`config.mk`:
```
export PLATFORM = asap7
export DESIGN_NAME = bit_sampler_mv
export DESIGN_NICKNAME = d
export VERILOG_FILES = /design/src/rtl/bit_sampler_pkg.sv /design/src/rtl/bit_sampler_mv_level_deglitch.sv /design/src/rtl/bit_sampler_mv.sv
export SDC_FILE = /design/constraint.sdc
export NUM_CORES = 1
export LEC_CHECK = 0
export ABC_CLOCK_PERIOD_IN_PS = 400
export BUFFER_PORTS_ARGS = -buffer_cell BUFx4_ASAP7_75t_R
export CAP_MARGIN = 20
export CORE_ASPECT_RATIO = 2
export CORE_MARGIN = 1.5
export CORE_UTILIZATION = 50
export CORNER = WC
export DETAILED_ROUTE_END_ITERATION = 8
export GPL_TIMING_DRIVEN = 1
export PLACE_DENSITY = 0.8
export SLEW_MARGIN = 5
export SYNTH_ARGS = -nofsm -noshare
export SYNTH_HDL_FRONTEND = slang
export SYNTH_HIERARCHICAL = 1
export SYNTH_MINIMUM_KEEP_SIZE = 0
export SYNTH_SLANG_ARGS = --single-unit
export TNS_END_PERCENT = 20
```
`constraint.sdc`:
```
# times in ps, capacitances in fF
create_clock -name clk_i -period 400 [get_ports clk_i]
set_input_delay 20 -clock clk_i [delete_from_list [all_inputs] [get_ports clk_i]]
set_output_delay 20 -clock clk_i [all_outputs]
set_load 0.5 [all_outputs]
```
`src/rtl/bit_sampler_pkg.sv`:
```
// Shared constants, width helpers and parameter-legality check for the bit_sampler_mv family.
package bit_sampler_pkg;

  localparam int DEF_PERIOD   = 100;
  localparam int DEF_VOTES    = 5;
  localparam int DEF_TOL      = 5;
  localparam int DEF_LOCK_N   = 4;
  localparam int DEF_GLITCH_N = 3;

  // Lock and glitch counters only ever need to reach 15.
  localparam int LOCK_W   = 4;
  localparam int GLITCH_W = 4;

  function automatic int cnt_w(input int period);
    return (period <= 2) ? 1 : $clog2(period);
  endfunction

  function automatic int ones_w(input int votes);
    return (votes <= 1) ? 1 : $clog2(votes + 1);
  endfunction

  function automatic int center(input int period);
    return period / 2;
  endfunction

  function automatic int win_lo(input int period, input int votes);
    return center(period) - votes / 2;
  endfunction

  function automatic int win_hi(input int period, input int votes);
    return center(period) + votes / 2;
  endfunction

  // Edge-free interval after which lock is dropped (spans an MSF minute marker gap).
  function automatic int timeout_cycles(input int period);
    return 2 * period;
  endfunction

  function automatic int timeout_w(input int period);
    return $clog2(timeout_cycles(period) + 1);
  endfunction

  function automatic bit params_legal(input int period, input int votes, input int tol,
                                      input int lock_n, input int glitch_n);
    return (period >= 8) &&
           (votes >= 1) && (votes % 2 == 1) && (votes <= period / 2 - 1) &&
           (tol >= 0) && (tol < period / 4) &&
           (lock_n >= 1) && (lock_n <= 15) &&
           (glitch_n >= 1) && (glitch_n <= 15);
  endfunction

endpackage

```
`src/rtl/bit_sampler_mv_level_deglitch.sv`:
```
// Input synchroniser plus optional level filter; produces the filtered level and its change strobe.
// The filter is built only when BIT_SAMPLER_DEGLITCH_EN is defined.
module level_deglitch
  import bit_sampler_pkg::*;
#(
  parameter int GLITCH_N = DEF_GLITCH_N
) (
  input  logic clk_i,
  input  logic rst_i,
  input  logic data_i,
  output logic flt,
  output logic flt_edge
);

  logic meta;
  logic syn;
  logic flt_d;

  always_ff @(posedge clk_i) begin
    if (rst_i) begin
      meta  <= 1'b0;
      syn   <= 1'b0;
      flt_d <= 1'b0;
    end else begin
      meta  <= data_i;
      syn   <= meta;
      flt_d <= flt;
    end
  end

`ifdef BIT_SAMPLER_DEGLITCH_EN
  logic [GLITCH_W-1:0] stable_cnt;
  logic                flt_q;

  // A new level is adopted only after syn has disagreed with it for GLITCH_N cycles in a row.
  always_ff @(posedge clk_i) begin
    if (rst_i) begin
      stable_cnt <= '0;
      flt_q      <= 1'b0;
    end else if (syn == flt_q) begin
      stable_cnt <= '0;
    end else if (int'(stable_cnt) >= GLITCH_N - 1) begin
      stable_cnt <= '0;
      flt_q      <= syn;
    end else begin
      stable_cnt <= stable_cnt + GLITCH_W'(1);
    end
  end

  assign flt = flt_q;
`else
  localparam int glitch_unused = GLITCH_N;

  assign flt = syn;
`endif

  assign flt_edge = flt ^ flt_d;

endmodule

```
`src/rtl/bit_sampler_mv.sv`:
```
// MSF bit sampler: edge-realigned phase counter, mid-bit majority vote and timing-lock tracking.
// Optional input deglitch filter enabled by defining BIT_SAMPLER_DEGLITCH_EN.
module bit_sampler_mv
  import bit_sampler_pkg::*;
#(
  parameter int PERIOD   = DEF_PERIOD,
  parameter int VOTES    = DEF_VOTES,
  parameter int TOL      = DEF_TOL,
  parameter int LOCK_N   = DEF_LOCK_N,
  parameter int GLITCH_N = DEF_GLITCH_N
) (
  input  logic clk_i,
  input  logic rst_i,
  input  logic data_i,
  output logic bit_o,
  output logic valid_o,
  output logic unanimous_o,
  output logic locked_o
);

  localparam int CNT_W   = cnt_w(PERIOD);
  localparam int ONES_W  = ones_w(VOTES);
  localparam int WIN_LO  = win_lo(PERIOD, VOTES);
  localparam int WIN_HI  = win_hi(PERIOD, VOTES);
  localparam int TIMEOUT = timeout_cycles(PERIOD);
  localparam int Q_W     = timeout_w(PERIOD);

  if (!params_legal(PERIOD, VOTES, TOL, LOCK_N, GLITCH_N)) begin : g_bad_params
    $error("bit_sampler_mv: illegal parameter combination");
  end

  logic flt;
  logic flt_edge;

  level_deglitch #(
    .GLITCH_N(GLITCH_N)
  ) u_deglitch (
    .clk_i   (clk_i),
    .rst_i   (rst_i),
    .data_i  (data_i),
    .flt     (flt),
    .flt_edge(flt_edge)
  );

  logic [CNT_W-1:0]  ph;
  logic [CNT_W-1:0]  ph_nxt;
  logic [ONES_W-1:0] ones;
  logic [ONES_W-1:0] ones_nxt;
  logic [ONES_W-1:0] ones_sum;
  logic              win_active;
  logic              win_nxt;
  logic [Q_W-1:0]    quiet;
  logic [Q_W-1:0]    quiet_nxt;
  logic [LOCK_W-1:0] lock_cnt;
  logic [LOCK_W-1:0] lock_cnt_nxt;
  logic              valid_nxt;
  logic              bit_nxt;
  logic              unan_nxt;
  logic              locked_nxt;
  logic              win_first;
  logic              win_in;
  logic              win_last;
  logic              ph_wrap;
  logic              on_time;
  logic              timeout_hit;

  // An input edge always wins: it re-zeroes the phase and abandons any vote in progress.
  always_comb begin
    win_first   = (int'(ph) == WIN_LO);
    win_in      = (int'(ph) >= WIN_LO) && (int'(ph) <= WIN_HI);
    win_last    = (int'(ph) == WIN_HI);
    ph_wrap     = (int'(ph) == PERIOD - 1);
    on_time     = (int'(ph) <= TOL) || (int'(ph) >= PERIOD - TOL);
    timeout_hit = !flt_edge && (int'(quiet) >= TIMEOUT - 1);
    ones_sum    = (win_first ? '0 : ones) + ONES_W'(flt);

    ph_nxt       = ph + CNT_W'(1);
    ones_nxt     = ones;
    win_nxt      = win_active;
    valid_nxt    = 1'b0;
    bit_nxt      = bit_o;
    unan_nxt     = unanimous_o;
    quiet_nxt    = quiet;
    lock_cnt_nxt = lock_cnt;

    if (flt_edge || ph_wrap) begin
      ph_nxt = '0;
    end

    if (flt_edge) begin
      ones_nxt = '0;
      win_nxt  = 1'b0;
    end else if (win_in) begin
      ones_nxt = ones_sum;
      win_nxt  = !win_last;
      if (win_last && (win_active || win_first)) begin
        valid_nxt = 1'b1;
        bit_nxt   = (int'(ones_sum) > VOTES / 2);
        unan_nxt  = (ones_sum == '0) || (int'(ones_sum) == VOTES);
      end
    end

    // Consecutive on-time edges build lock; a late/early edge or a long silence drops it.
    if (flt_edge) begin
      quiet_nxt = '0;
      if (!on_time) begin
        lock_cnt_nxt = '0;
      end else if (int'(lock_cnt) < LOCK_N) begin
        lock_cnt_nxt = lock_cnt + LOCK_W'(1);
      end
    end else begin
      if (int'(quiet) < TIMEOUT) begin
        quiet_nxt = quiet + Q_W'(1);
      end
      if (timeout_hit) begin
        lock_cnt_nxt = '0;
      end
    end

    locked_nxt = (int'(lock_cnt_nxt) >= LOCK_N);
  end

  always_ff @(posedge clk_i) begin
    if (rst_i) begin
      ph          <= '0;
      ones        <= '0;
      win_active  <= 1'b0;
      quiet       <= '0;
      lock_cnt    <= '0;
      valid_o     <= 1'b0;
      bit_o       <= 1'b0;
      unanimous_o <= 1'b0;
      locked_o    <= 1'b0;
    end else begin
      ph          <= ph_nxt;
      ones        <= ones_nxt;
      win_active  <= win_nxt;
      quiet       <= quiet_nxt;
      lock_cnt    <= lock_cnt_nxt;
      valid_o     <= valid_nxt;
      bit_o       <= bit_nxt;
      unanimous_o <= unan_nxt;
      locked_o    <= locked_nxt;
    end
  end

endmodule

```
==> flow_summary.html, run 1 <==
<table>
<tr><th>Metric</th><th>Value</th></tr>
<tr><th colspan="2">Worst setup path</th></tr>
<tr><td>Register-to-register setup slack</td><td>22 ps</td></tr>
<tr><td>Element type at the critical path end</td><td>register</td></tr>
<tr><td>Most frequent CP cell</td><td>AO21x1</td></tr>
<tr><td>Arr. time, crit path</td><td>430 ps</td></tr>
<tr><td>Path type of the worst setup path</td><td>register to register</td></tr>
<tr><td>Critical register-to-register path endpoint</td><td>locked_o$_SDFF_PP0_</td></tr>
<tr><td>Worst stage delay on the critical path</td><td>117 ps</td></tr>
<tr><td>Worst-path maximum fanout</td><td>6</td></tr>
<tr><td>Number of cell instances on the worst register-to-register path</td><td>5</td></tr>
<tr><td>Slowest cell on crit path</td><td>DFFHQNx1</td></tr>
<tr><td>Reg-to-reg startpoint</td><td>ph[1]$_SDFF_PP0_</td></tr>
<tr><td>Cell breakdown of the critical path</td><td>OR5x2, AO21x1, AO21x1, AO21x2, AOI21x1</td></tr>
<tr><td>Startpoint type of the worst setup path</td><td>register</td></tr>
<tr><td>CP Data Required Time</td><td>452 ps</td></tr>
<tr><th colspan="2">Outcome</th></tr>
<tr><td>Status</td><td>finished, final reports clean</td></tr>
<tr><th colspan="2">Layout</th></tr>
<tr><td>Ant. Diodes</td><td>0</td></tr>
<tr><td>Flip-flop and latch area</td><td>8.75 um^2</td></tr>
<tr><td>Share of layout cells above drive strength 1</td><td>36.1%</td></tr>
<tr><td>Synthesis-to-layout area growth</td><td>16.3%</td></tr>
<tr><td>Final-stage net count</td><td>193</td></tr>
<tr><td>Non-filler cells in the finished layout</td><td>259</td></tr>
<tr><td>Multi-input combinational cell area</td><td>11.8 um^2</td></tr>
<tr><td>Number of filler instances in the final layout</td><td>239</td></tr>
<tr><th colspan="2">Drt</th></tr>
<tr><td>Routed wire length</td><td>344 um</td></tr>
<tr><td>DRC violation total after the first TritonRoute iteration</td><td>21</td></tr>
<tr><td>First-pass DRT Iterations</td><td>2</td></tr>
<tr><td>DR DRC count</td><td>0</td></tr>
<tr><td>Total number of vias</td><td>1421</td></tr>
<tr><td>Remaining number of nets flagged by the antenna check after routing</td><td>0</td></tr>
<tr><td>Mean number of vias per cell</td><td>5.49</td></tr>
<tr><td>Wire length per cell</td><td>1.33 um</td></tr>
<tr><th colspan="2">Power</th></tr>
<tr><td>Total leakage power</td><td>336 nW</td></tr>
<tr><td>Reg power frac</td><td>56.2%</td></tr>
<tr><td>Worst voltage drop across the vdd grid</td><td>0.00259 V</td></tr>
<tr><td>Switching power</td><td>0.0306 mW</td></tr>
<tr><td>Clock Power Share</td><td>35.4%</td></tr>
<tr><td>Power Internal</td><td>0.101 mW</td></tr>
<tr><td>Switching fraction of total power</td><td>23.2%</td></tr>
<tr><td>Power Density</td><td>5110 nW/um^2</td></tr>
<tr><td>Part of the power in combinational logic</td><td>8.4%</td></tr>
<tr><th colspan="2">Clock network</th></tr>
<tr><td>Clock buffers created by TritonCTS</td><td>5</td></tr>
<tr><td>Clock tree from TritonCTS</td><td>done</td></tr>
<tr><td>Clk Tree Root Cell</td><td>BUFx2</td></tr>
<tr><td>Number of setup buffers added after CTS</td><td>0</td></tr>
<tr><td>Max Root-Sink Buffers</td><td>2</td></tr>
<tr><td>Hold-fix buffers at CTS</td><td>4</td></tr>
<tr><td>Count of clock tree sinks</td><td>30</td></tr>
<tr><td>Resized Gates After CTS</td><td>0</td></tr>
<tr><td>Clk slew on worst S/H paths</td><td>44 ps</td></tr>
<tr><td>Later-pin clock latency in the skew report</td><td>74 ps</td></tr>
<tr><td>Total number of H-tree levels</td><td>2</td></tr>
<tr><th colspan="2">Floorplanning</th></tr>
<tr><td>Standard-cell rows</td><td>34</td></tr>
<tr><td>Overall die height</td><td>12.4 um</td></tr>
<tr><td>Number of top-level pins</td><td>7</td></tr>
<tr><td>Starting density of the core</td><td>52.0%</td></tr>
<tr><td>Width of the die</td><td>7.71 um</td></tr>
<tr><td>Floorplan die area</td><td>95.7 um^2</td></tr>
<tr><td>Core area</td><td>42.6 um^2</td></tr>
<tr><th colspan="2">Synthesis</th></tr>
<tr><td>Total standard cell area after synthesis</td><td>22.2 um^2</td></tr>
<tr><td>Post-Syn Instances</td><td>171</td></tr>
<tr><td>Average cell area after synthesis</td><td>0.130 um^2</td></tr>
<tr><td>Top FF cell, synth</td><td>DFFHQNx1</td></tr>
<tr><td>Sequential cell area fraction in the yosys report</td><td>39.5%</td></tr>
<tr><td>Yosys synthesis warning count</td><td>33</td></tr>
<tr><td>Unique cell type count in the Yosys netlist</td><td>28</td></tr>
<tr><td>Total nets after synthesis</td><td>174</td></tr>
<tr><td>Share of async-settable or async-resettable flops after synthesis</td><td>0%</td></tr>
<tr><td>Synthesized flop and latch total</td><td>30</td></tr>
<tr><th colspan="2">Hold path</th></tr>
<tr><td>Worst hold path depth</td><td>3</td></tr>
<tr><td>Startpoint of the worst hold path</td><td>data_i</td></tr>
<tr><td>Worst Hold Path EP</td><td>u_deglitch/meta$_SDFF_PP0_</td></tr>
<tr><td>Path type of the worst min-delay path</td><td>input port to register</td></tr>
<tr><th colspan="2">Job</th></tr>
<tr><td>Max_cap viols</td><td>0</td></tr>
<tr><th colspan="2">Global route</th></tr>
<tr><td>Combined global-route utilization of all metal layers</td><td>4.70%</td></tr>
<tr><td>Number of global-route vias before repair</td><td>1478</td></tr>
<tr><td>Wire length of the first global-routing pass</td><td>584 um</td></tr>
<tr><td>Maximum number of pins on one net before global-route repair</td><td>10</td></tr>
<tr><td>Total grt overflow</td><td>0</td></tr>
<tr><th colspan="2">Timing</th></tr>
<tr><td>Final setup violation count</td><td>0</td></tr>
<tr><td>Worst slew margin relative to its limit</td><td>71.2%</td></tr>
<tr><td>Endpoints failing hold</td><td>0</td></tr>
<tr><td>Post-layout min period</td><td>378 ps</td></tr>
<tr><td>Peak Freq</td><td>2.64 GHz</td></tr>
<tr><td>Clock skew after layout</td><td>5.83 ps</td></tr>
<tr><td>Total count of max-transition violations in the final report</td><td>0</td></tr>
<tr><td>Final sum of negative setup slack</td><td>0 ps</td></tr>
<tr><td>Slew at the pin closest to its max-slew limit</td><td>92.1 ps</td></tr>
<tr><td>Unrepaired setup endpoints after global routing</td><td>no</td></tr>
<tr><td>Worst setup slack after layout</td><td>21.6 ps</td></tr>
<tr><td>Portion of the clock cycle consumed by the worst path in the final layout</td><td>94.6%</td></tr>
<tr><th colspan="2">Placed design</th></tr>
<tr><td>HPWL reported at the end of detailed placement</td><td>266 um</td></tr>
<tr><td>Total of buffers placed on input and output ports</td><td>6</td></tr>
<tr><td>Number of placed instances with taps included</td><td>247</td></tr>
<tr><td>Worst slack, placed</td><td>29.8 ps</td></tr>
<tr><td>Final estimated routing congestion in global placement</td><td>0.516</td></tr>
</table>
==> power by group through the flow <==
stage	combinational, mW	sequential [mW]	clock, mW
global placement	0.0103	0.0769	0
CTS	0.0111	0.0741	0.0478
global route	0.0116	0.0742	0.0500
floorplan	0.0104	0.0761	0
detailed placement	0.0105	0.0771	0
finish	0.0110	0.0741	0.0467
==> layer usage <==
layer	vias to the layer above	global-route usage, %	wire (um)
M7	-	0	0
M6	0	0	0
M5	0	1.84	12
M4	11	1.44	10
M3	34	12.1	208
M2	767	6.92	112
M1	609	-	-
==> logic make-up (layout without fill, tap and decap cells) <==
| kind of cell | count (synthesis) | in the layout | share of synthesized area, % |
|---|---|---|---|
| xor+xnor | 11 | 11 | 8.03 |
| compound gates | 33 | 33 | 16.2 |
| flops | 30 | 30 | 39.5 |
| simple gates | 70 | 70 | 29.1 |
| buf+inv | 27 | 47 | 7.17 |
==> area by class of cell <==
cell class / instances / area share [%]
tap: 68 / 7.69
sequential: 30 / 33.9
timing repair buffer: 20 / 6.33
clock buffer: 8 / 2.94
multi-input combinational: 114 / 45.9
inverter: 19 / 3.22
==> state kept, by name (all words and copies together) (netlist names) <==
register	cells
u_deglitch/flt	1
ph	7
u_deglitch/meta	1
locked_o	1
valid_o	1
unanimous_o	1
win_active	1
quiet	8
ones	3
u_deglitch/flt_d	1
bit_o	1
lock_cnt	4
==> synthesized netlist by cell type (all sizes together) (3+ instances only) <==
master	count	area, um^2
XNOR2	3	0.481
INV	19	0.831
AND2	13	1.14
NOR2	11	0.962
DFFHQN	30	8.75
OA21	8	0.816
OR2	6	0.525
XOR2	8	1.30
AOI21	5	0.583
BUF	8	0.758
OR5	4	0.481
OR3	9	0.787
OR4	3	0.306
AND3	12	1.05
AO21	9	0.816
OAI21	8	0.933
NAND2	7	0.612
==> through the flow <==
step | area [um^2] | power (mW) | hold slack, ps | utilization (%)
floorplan | 22.2 | 0.0865 | 12.8 | -
global placement | 24.7 | 0.0873 | 61.4 | 58.0
detailed placement | 24.7 | 0.0875 | 63.1 | 58.0
CTS | 25.8 | 0.133 | 5.17 | 60.5
global route | 25.8 | 0.136 | 0.453 | 60.5
finish | 25.8 | 0.132 | 7.15 | 60.5
==> worst max path at each step <==
stage	to	slack [ps]	from	cells after the start
floorplan	locked_o$_SDFF_PP0_	22	ph[2]$_SDFF_PP0_	6
global placement	bit_o$_SDFFE_PP0P_	34	u_deglitch/flt$_SDFF_PP0_	6
detailed placement	bit_o$_SDFFE_PP0P_	30	u_deglitch/flt$_SDFF_PP0_	6
CTS	locked_o$_SDFF_PP0_	23	ph[1]$_SDFF_PP0_	5
global route	unanimous_o$_SDFFE_PP0P_	11	ph[3]$_SDFF_PP0_	5
finish	locked_o$_SDFF_PP0_	22	ph[1]$_SDFF_PP0_	5
==> critical path: cells and delay by family, from the launching register on <==
family,cells,cell delay [ps]
AO/OA/AOI/OAI,4,144
flip-flops,1,117
AND/OR/NAND/NOR,1,94
==> placed cells by master (no fill, tap or decap), drive strengths merged <==
master | netlist | final
NOR2 | 11 | 11
OR4 | 3 | 3
NAND3 | 1 | 1
OR2 | 6 | 6
AND3 | 12 | 12
OR3 | 9 | 9
AOI21 | 5 | 5
AND4 | 2 | 2
NAND2 | 7 | 7
XNOR2 | 3 | 3
OR5 | 4 | 4
AND2 | 13 | 13
INV | 19 | 19
OA21 | 8 | 8
BUF | 8 | 28
AOI221 | 1 | 1
AND5 | 2 | 2
OA211 | 1 | 1
AO32 | 1 | 1
AO21 | 9 | 9
XOR2 | 8 | 8
OAI21 | 8 | 8
DFFHQN | 30 | 30
Note: power is estimated with default switching activity, not from simulation.
==> run 2: changes to the inputs <==
Settings changed: PLACE_DENSITY 0.8 to 0.69, SLEW_MARGIN 5 to 20.
==> run 2 against run 1 <==
Effect of this change:
- critical path depth did not move
- sequential cell count did not move
- clock skew rose by 1.8 ps
- global-route usage rose by 0.12 points
- sequential share of layout area rose by 0.13 points
- critical path type unchanged
- largest cell class unchanged
==> flow_summary.html, run 2 (same netlist as run 1, synthesis figures left out) <==
<table>
<tr><th>Metric</th><th>Value</th></tr>
<tr><th colspan="2">Drt</th></tr>
<tr><td>M3 wire length</td><td>195 um (-6.3%)</td></tr>
<tr><td>Total number of vias</td><td>1406 (-1.1%)</td></tr>
<tr><td>Remaining number of nets flagged by the antenna check after routing</td><td>0 (unchanged)</td></tr>
<tr><td>Routed wire length</td><td>346 um (+0.58%)</td></tr>
<tr><td>Mean number of vias per cell</td><td>5.41 (-1.4%)</td></tr>
<tr><td>Wire length per cell</td><td>1.33 um (+0.19%)</td></tr>
<tr><td>M4 wire length</td><td>16 um (+60%)</td></tr>
<tr><td>DRC violation total after the first TritonRoute iteration</td><td>23 (+9.5%)</td></tr>
<tr><td>First-pass DRT Iterations</td><td>2 (unchanged)</td></tr>
<tr><td>DR DRC count</td><td>0 (unchanged)</td></tr>
<tr><td>Wire length the detailed router placed on M2</td><td>127 um (+13%)</td></tr>
<tr><th colspan="2">Timing</th></tr>
<tr><td>Endpoints failing hold</td><td>0 (unchanged)</td></tr>
<tr><td>Final sum of negative setup slack</td><td>0 ps (unchanged)</td></tr>
<tr><td>Unrepaired setup endpoints after global routing</td><td>no</td></tr>
<tr><td>Clock skew after layout</td><td>7.60 ps (+1.77 ps)</td></tr>
<tr><td>Worst setup slack after layout</td><td>14.1 ps (-7.51 ps)</td></tr>
<tr><td>Worst slew margin relative to its limit</td><td>71.1% (-0.13 points)</td></tr>
<tr><td>Post-layout min period</td><td>386 ps (+7.51 ps)</td></tr>
<tr><td>Peak Freq</td><td>2.59 GHz (-1.9%)</td></tr>
<tr><td>Portion of the clock cycle consumed by the worst path in the final layout</td><td>96.5% (+1.9 points)</td></tr>
<tr><td>Final setup violation count</td><td>0 (unchanged)</td></tr>
<tr><td>Total count of max-transition violations in the final report</td><td>0 (unchanged)</td></tr>
<tr><td>Slew at the pin closest to its max-slew limit</td><td>92.5 ps (+0.430 ps)</td></tr>
<tr><th colspan="2">Clock network</th></tr>
<tr><td>Hold-fix buffers at CTS</td><td>4 (unchanged)</td></tr>
<tr><td>Clock tree from TritonCTS</td><td>done</td></tr>
<tr><td>Clk Tree Root Cell</td><td>BUFx2</td></tr>
<tr><td>Total number of H-tree levels</td><td>2 (unchanged)</td></tr>
<tr><td>Clk slew on worst S/H paths</td><td>45 ps (about the same)</td></tr>
<tr><td>Max Root-Sink Buffers</td><td>2 (unchanged)</td></tr>
<tr><td>Later-pin clock latency in the skew report</td><td>75 ps (about the same)</td></tr>
<tr><td>Resized Gates After CTS</td><td>0 (unchanged)</td></tr>
<tr><td>Count of clock tree sinks</td><td>30 (unchanged)</td></tr>
<tr><td>Clock buffers created by TritonCTS</td><td>5 (unchanged)</td></tr>
<tr><td>Number of setup buffers added after CTS</td><td>0 (unchanged)</td></tr>
<tr><th colspan="2">Layout</th></tr>
<tr><td>Register with the most flip-flops</td><td>quiet</td></tr>
<tr><td>Most used cells in the layout excluding fill and tap cells</td><td>DFFHQNx1, BUFx2, INVx1</td></tr>
<tr><td>Commonest non-fill, non-tap cell in the layout</td><td>DFFHQNx1</td></tr>
<tr><td>Share of layout cells above drive strength 1</td><td>36.5% (+0.33 points)</td></tr>
<tr><td>Design area</td><td>25.7 um^2 (-0.40%)</td></tr>
<tr><td>Synthesis-to-layout area growth</td><td>15.9%</td></tr>
<tr><td>Largest regs</td><td>quiet: 8 flops, ph: 7 flops, lock_cnt: 4 flops</td></tr>
<tr><td>Ant. Diodes</td><td>0 (unchanged)</td></tr>
<tr><td>Final-stage net count</td><td>194 (+0.52%)</td></tr>
<tr><td>Max FFs per register</td><td>8 (unchanged)</td></tr>
<tr><td>Non-filler cells in the finished layout</td><td>260 (+0.39%)</td></tr>
<tr><td>Number of filler instances in the final layout</td><td>240 (+0.42%)</td></tr>
<tr><th colspan="2">Floorplanning</th></tr>
<tr><td>Core area</td><td>42.6 um^2 (unchanged)</td></tr>
<tr><td>Overall die height</td><td>12.4 um (unchanged)</td></tr>
<tr><td>Floorplan die area</td><td>95.7 um^2 (unchanged)</td></tr>
<tr><td>Width of the die</td><td>7.71 um (unchanged)</td></tr>
<tr><td>Number of top-level pins</td><td>7 (unchanged)</td></tr>
<tr><td>Starting density of the core</td><td>52.0% (unchanged)</td></tr>
<tr><td>Standard-cell rows</td><td>34 (unchanged)</td></tr>
<tr><th colspan="2">Global route</th></tr>
<tr><td>Maximum number of pins on one net before global-route repair</td><td>10 (unchanged)</td></tr>
<tr><td>Total grt overflow</td><td>0 (unchanged)</td></tr>
<tr><td>Wire length of the first global-routing pass</td><td>605 um (+3.6%)</td></tr>
<tr><td>Number of global-route vias before repair</td><td>1441 (-2.5%)</td></tr>
<tr><td>Combined global-route utilization of all metal layers</td><td>4.82% (+0.12 points)</td></tr>
<tr><th colspan="2">Placed design</th></tr>
<tr><td>Number of placed instances with taps included</td><td>247 (unchanged)</td></tr>
<tr><td>Total of buffers placed on input and output ports</td><td>6 (unchanged)</td></tr>
<tr><td>Worst slack, placed</td><td>22.9 ps (-6.88 ps)</td></tr>
<tr><td>Dpl cell area</td><td>24.7 um^2 (unchanged)</td></tr>
<tr><td>Final estimated routing congestion in global placement</td><td>0.515 (-0.25%)</td></tr>
<tr><td>HPWL reported at the end of detailed placement</td><td>263 um (-1.2%)</td></tr>
<tr><th colspan="2">Power</th></tr>
<tr><td>Total power consumption of the routed design</td><td>0.123 mW (-6.3%)</td></tr>
<tr><td>Total leakage power</td><td>333 nW (-0.95%)</td></tr>
<tr><td>Worst voltage drop across the vdd grid</td><td>0.00179 V (-31%)</td></tr>
<tr><td>Power Density</td><td>4810 nW/um^2 (-5.9%)</td></tr>
<tr><th colspan="2">Hold path</th></tr>
<tr><td>Path type of the worst min-delay path</td><td>input port to register</td></tr>
<tr><th colspan="2">Worst setup path</th></tr>
<tr><td>Worst-path maximum fanout</td><td>5 (-1)</td></tr>
<tr><td>Element type at the critical path end</td><td>register</td></tr>
<tr><td>Slowest cell on crit path</td><td>DFFHQNx1</td></tr>
<tr><td>Path type of the worst setup path</td><td>register to register</td></tr>
<tr><td>Startpoint type of the worst setup path</td><td>register</td></tr>
<tr><td>Cell breakdown of the critical path</td><td>INVx1, AND4x1, AO21x2, AND5x1, OA21x2</td></tr>
<tr><td>Arr. time, crit path</td><td>439 ps (+9 ps)</td></tr>
<tr><td>CP Data Required Time</td><td>453 ps (about the same)</td></tr>
<tr><td>Worst stage delay on the critical path</td><td>108 ps (-9 ps)</td></tr>
<tr><th colspan="2">Outcome</th></tr>
<tr><td>Status</td><td>finished, final reports clean</td></tr>
<tr><th colspan="2">Job</th></tr>
<tr><td>Max_cap viols</td><td>0 (unchanged)</td></tr>
</table>
run 2: cell types whose count changed in the layout (fill, tap and decap cells not counted), sizes merged:
cell and delta:
INV +1
run 2: path summary, 6_finish.rpt:
kind / start / to / slack (ps) / cells past startpoint
worst max register to register: ph[4]$_SDFF_PP0_ / ones[1]$_SDFFE_PP0P_ / 14 / 5
worst min register to register: u_deglitch/meta$_SDFF_PP0_ / u_deglitch/flt$_SDFF_PP0_ / 73 / 1
worst min-delay path: rst_i / unanimous_o$_SDFFE_PP0P_ / 23 / 4
worst max-delay path: ph[4]$_SDFF_PP0_ / ones[1]$_SDFFE_PP0P_ / 14 / 5
run 2: critical path, delay by kind of cell, from the launching register on:
family / cells / cell delay, ps
simple gates: 2 / 137
buf+inv: 1 / 34
compound gates: 2 / 85
flops: 1 / 108
run 2: final cells by class:
type	count	area, um^2	area share (%)
tap	68	1.98	7.72
inverter	19	0.831	3.24
multi-input combinational	114	11.8	46.1
clock buffer	7	0.510	1.99
sequential	30	8.75	34.1
timing repair buffer	21	1.71	6.64
clock inverter	1	0.0729	0.284
run 2: through the flow:
stage	utilization (%)	hold slack, ps
after floorplan	-	12.8
after global placement	58.0	62.3
after detailed placement	58.0	62.9
after CTS	60.1	4.31
after global routing	60.2	22.9
final	60.2	23.4
run 2: metal layers:
layer	track usage, %	share of wire (%)	up-vias
M1	-	-	612
M2	8.81	37	762
M3	11.0	56	26
M4	1.48	4.6	6
M5	1.80	2.0	0
M6	0	0	0
M7	0	0	-
run 2: power breakdown:
group / internal, mW / switching (mW)
Combinational: 0.00585 / 0.00515
Sequential: 0.0716 / 0.00245
Clock: 0.0145 / 0.0236
Total: 0.0920 / 0.0312
